==> src/rtl/sync_fifo_ctrl.sv <==
// Single-clock FIFO controller with register-array storage, registered status
// flags, occupancy count, overflow/underflow pulses and a selectable read mode
// (standard registered read or first-word-fall-through).
module sync_fifo_ctrl #(
    parameter int DATA_W    = 8,
    parameter int ADDR_W    = 8,
    parameter bit FWFT      = 1'b0,
    parameter int AFULL_TH  = (2 ** ADDR_W) - 2,
    parameter int AEMPTY_TH = 2
) (
    input  logic              sys_clk,
    input  logic              sys_rst_n,
    input  logic              wr_en,
    input  logic [DATA_W-1:0] wr_data,
    input  logic              rd_en,
    output logic [DATA_W-1:0] rd_data,
    output logic              full,
    output logic              empty,
    output logic              almost_full,
    output logic              almost_empty,
    output logic [ADDR_W:0]   data_count,
    output logic              overflow,
    output logic              underflow
);

    localparam int DEPTH = 2 ** ADDR_W;
    localparam logic [ADDR_W:0]   DEPTH_C  = (ADDR_W + 1)'(DEPTH);
    localparam logic [ADDR_W:0]   AFULL_C  = (ADDR_W + 1)'(AFULL_TH);
    localparam logic [ADDR_W:0]   AEMPTY_C = (ADDR_W + 1)'(AEMPTY_TH);
    localparam logic [ADDR_W:0]   CNT_ONE  = (ADDR_W + 1)'(1);
    localparam logic [ADDR_W-1:0] PTR_ONE  = (ADDR_W)'(1);

    logic [DATA_W-1:0] mem [DEPTH];
    logic [ADDR_W-1:0] wr_ptr;
    logic [ADDR_W-1:0] rd_ptr;
    logic [ADDR_W:0]   count;
    logic [ADDR_W:0]   count_nxt;
    logic              wr_acc;
    logic              rd_acc;

    // Acceptance looks only at the registered flags, so a pop cannot make
    // room for a write in the same cycle (and vice versa).
    assign wr_acc = wr_en & ~full;
    assign rd_acc = rd_en & ~empty;

    assign data_count = count;

    // Next occupancy; simultaneous accepted read and write cancel out.
    always_comb begin
        count_nxt = count;
        if (wr_acc && !rd_acc) begin
            count_nxt = count + CNT_ONE;
        end else if (rd_acc && !wr_acc) begin
            count_nxt = count - CNT_ONE;
        end
    end

    // Storage array; contents are deliberately left unreset.
    always_ff @(posedge sys_clk) begin
        if (wr_acc) begin
            mem[wr_ptr] <= wr_data;
        end
    end

    // Pointers, count and flags; flags derive from the next count so they
    // always agree with data_count on the same edge.
    always_ff @(posedge sys_clk or negedge sys_rst_n) begin
        if (!sys_rst_n) begin
            wr_ptr       <= '0;
            rd_ptr       <= '0;
            count        <= '0;
            full         <= 1'b0;
            empty        <= 1'b1;
            almost_full  <= 1'b0;
            almost_empty <= 1'b1;
            overflow     <= 1'b0;
            underflow    <= 1'b0;
        end else begin
            if (wr_acc) begin
                wr_ptr <= wr_ptr + PTR_ONE;
            end
            if (rd_acc) begin
                rd_ptr <= rd_ptr + PTR_ONE;
            end
            count        <= count_nxt;
            full         <= (count_nxt == DEPTH_C);
            empty        <= (count_nxt == '0);
            almost_full  <= (count_nxt >= AFULL_C);
            almost_empty <= (count_nxt <= AEMPTY_C);
            overflow     <= wr_en & full;
            underflow    <= rd_en & empty;
        end
    end

    if (FWFT) begin : g_fwft
        // Head word is shown continuously; rd_en pops what is displayed.
        assign rd_data = mem[rd_ptr];
    end else begin : g_std
        logic [DATA_W-1:0] rd_q;

        // Registered read: data appears one edge after an accepted read.
        always_ff @(posedge sys_clk or negedge sys_rst_n) begin
            if (!sys_rst_n) begin
                rd_q <= '0;
            end else if (rd_acc) begin
                rd_q <= mem[rd_ptr];
            end
        end

        assign rd_data = rd_q;
    end

endmodule

==> config.mk <==
export PLATFORM = ihp-sg13g2
export DESIGN_NAME = sync_fifo_ctrl
export DESIGN_NICKNAME = d
export VERILOG_FILES = /design/src/rtl/sync_fifo_ctrl.sv
export SDC_FILE = /design/constraint.sdc
export NUM_CORES = 2
export LEC_CHECK = 0
export CAP_MARGIN = 20
export CELL_PAD_IN_SITES_DETAIL_PLACEMENT = 1
export CELL_PAD_IN_SITES_GLOBAL_PLACEMENT = 2
export CORE_ASPECT_RATIO = 0.6
export CORE_MARGIN = 18
export CORE_UTILIZATION = 25
export CTS_CLUSTER_SIZE = 5
export DETAILED_ROUTE_END_ITERATION = 12
export DONT_BUFFER_PORTS = 1
export PLACE_DENSITY = 0.45
export REMOVE_ABC_BUFFERS = 1
export SKIP_CTS_REPAIR_TIMING = 1
export SLEW_MARGIN = 0
export SYNTH_ARGS = -nofsm -noshare
export SYNTH_HDL_FRONTEND = slang
export SYNTH_SLANG_ARGS = --single-unit
==> constraint.sdc <==
create_clock -name sys_clk -period 1.68 [get_ports sys_clk]
set_input_delay 0.336 -clock sys_clk [delete_from_list [all_inputs] [get_ports sys_clk]]
set_output_delay 0.336 -clock sys_clk [all_outputs]
set_load 0.01 [all_outputs]
==> impl_metrics.yaml <==
placement:
  io_buffers: 0
  detailedPlace.worstSlack_ps: -1490
  dpl.hpwl_mm: 435
  place_inst: 9759
  gp_congestion: 0.442
setup_path:
  slowest_stage: "o21ai_1"
  critPathCaptureType: "flip-flop"
  cp.required_ps: 2030
  critPathLaunchType: "flip-flop"
  critPathArrivalTime_ps: 2680
  path_class: "flip-flop to flip-flop"
  worstPathMaxFanout: 8
  crit_family: "compound AO/OA/AOI/OAI gates"
  worst-path-buf-inv: 6
  max_stage_delay_ps: 260
  crit_chain: "buf_16 > buf_1 > nor2b_2 > buf_8 > buf_8 > buf_2 > a221oi_1 > buf_2 > o21ai_1 > o21ai_1 > a21o_2 > a21oi_2 > a221oi_1"
route:
  finalWirelength_mm: 573
  drtIter0Drc: 2311
  wl_per_cell_um: 55.3
  first_pass_iters: 4
  viasPerCell: 6.02
  dr_total_vias: 62355
  drc: 0
  drtAntennaViolNets: 0
synthesis:
  ys_seq_area_frac: 0.567
  netlist_area_mm2: 0.180
  yosys_warnings: 1
  ys_types: 42
  syn_inst: 6906
  avgSynthCellArea_um2: 26.1
  ys.flop_type: "dfrbpq_1"
  yosys_register_bits: 2087
die:
  die_w_mm: 1.13
  start_util: 0.252
  rows: 173
  placeableCoreArea_mm2: 0.717
  tap_cells: 0
  die_h_um: 694
  io_pins: 35
  fp.dieArea_mm2: 0.786
timing:
  min_period_ps: 2340
  max_freq_mhz: 428
  fin_ws_ps: -657
  finalHoldViolCount: 0
  fin_crit_sh: 1.39
  clock_skew_ps: 21.8
  drv_slew: 0
  tightest_slew_ps: 652
  rsz0062_at_grt: "yes"
  drv_fanout: 2
  slew_headroom: 0.740
  setup_viol: 8
pwr:
  p_leak_uw: 31.4
  finalPower_uw: 194000
  powerDensity_mw_per_mm2: 824
  peakVddDrop_mv: 17.7
cts:
  clock_latency_ps: 500
  ctsRootBufferMaster: "buf_16"
  htree_levels: 6
  cts.clk_slew.worst_paths_ps: 20
  cts_buffer_depth: 4
  cts_buffers: 491
  cts.sinks: 2087
  cts_tree: "done"
hold_path:
  holdCritPathClass: "input port to async pin"
layout:
  final_common_cell: "mux2_1"
  final_cell_mix: "2109 x mux2_1, 2083 x dfrbpq_1, 2048 x tiehi"
  fin_cells: 10363
  drive_above_1_share: 0.159
  area_growth_pct: 30.2
  final_core_util: 0.328
  fin_nets: 10341
global_routing:
  first_global_vias: 71288
  grt-ovfl-total: 0
  grt_pass1_wl_mm: 761
  grtUsageTotal: 0.0911
  antenna_found_initial: 21
  grt_max_degree: 103
run:
  drv_cap: 0
outcome:
  violations: "max-fanout violations, negative setup slack"
  outcome: "complete, but fails checks"
## worst paths after layout
path | cells past startpoint | slack [ps] | start | end
hold reg to reg | 1 | 300 | empty$_DFF_PN1_ | underflow$_DFF_PN0_
setup reg to reg | 13 | -660 | rd_ptr[1]$_DFFE_PN0P_ | rd_data[3]$_DFFE_PN0P_
min in group sys_clk | 1 | 30 | wr_data[6] | mem[235][6]$_DFFE_PP_
hold / removal | 0 | 1 | sys_rst_n | wr_ptr[2]$_DFFE_PN0P_
setup / recovery | 13 | -660 | rd_ptr[1]$_DFFE_PN0P_ | rd_data[3]$_DFFE_PN0P_
max in group asynchronous | 0 | 1590 | sys_rst_n | data_count[5]$_DFF_PN0_
## Yosys cell counts (all sizes together) (58+ instances only)
cell type  number  area, um^2
o21ai         226        2050
nand2b        239        2170
dfrbpq       2087      102000
nand3          74         671
a21oi          58         532
a221oi         88        1280
a22oi          75         814
buf           836        9540
mux2         2113       38300
mux4          451       17200
nor2          216        1590
nand2         197        1440
## metrics by stage
stage / area (um^2) / setup TNS [ps] / hold slack (ps)
2_1_floorplan: 186000 / -471220 / 261
3_3_place_gp: 208000 / -346320 / 302
3_5_place_dp: 209000 / -399210 / 307
4_1_cts: 232000 / -46210 / -367
5_1_grt: 235000 / -5960 / -3.08
6_report: 235000 / -4380 / 1.19
## cells by family after synthesis
group | Yosys count | synth area share
AOI/OAI and AO/OA | 465 | 0.0272
xor gates and xnor gates | 26 | 0.00209
buffers and inverters | 866 | 0.0538
DFF | 2087 | 0.567
muxes | 2564 | 0.308
other | 1 | 0.0000402
and+or+nand+nor | 897 | 0.0424
## registers in the layout, summed over array words and instances, names as in the netlist
name          flops
almost_empty      1
mem            2048
overflow          1
rd_ptr            8
data_count        9
rd_data           8
empty             1
underflow         1
wr_ptr            8
full              1
almost_full       1
## layer usage
| layer | vias up | wire length (um) | GRT usage |
|---|---|---|---|
| Metal1 | 32057 | - | - |
| Metal2 | 29870 | 252000 | 0.176 |
| Metal3 | 394 | 317000 | 0.186 |
| Metal4 | 34 | 3040 | 0.0000410 |
| Metal5 | - | 344 | 0 |
## where the power goes
| part | internal, uW | switching (uW) | total [uW] |
|---|---|---|---|
| combinational | 27200 | 24500 | 51700 |
| sequential | 74700 | 2180 | 76900 |
| clock | 44900 | 19900 | 64900 |
## layout make-up
cell class | instances | area [um^2]
Antenna cell | 5 | 27.2
Clock buffer | 522 | 23700
Tie cell | 2048 | 14900
Multi-Input combinational cell | 3952 | 69000
Sequential cell | 2087 | 102000
Timing Repair Buffer | 1719 | 24900
Inverter | 30 | 176
Fill cell | 46743 | 482000
(Power assumes the default switching activity.)
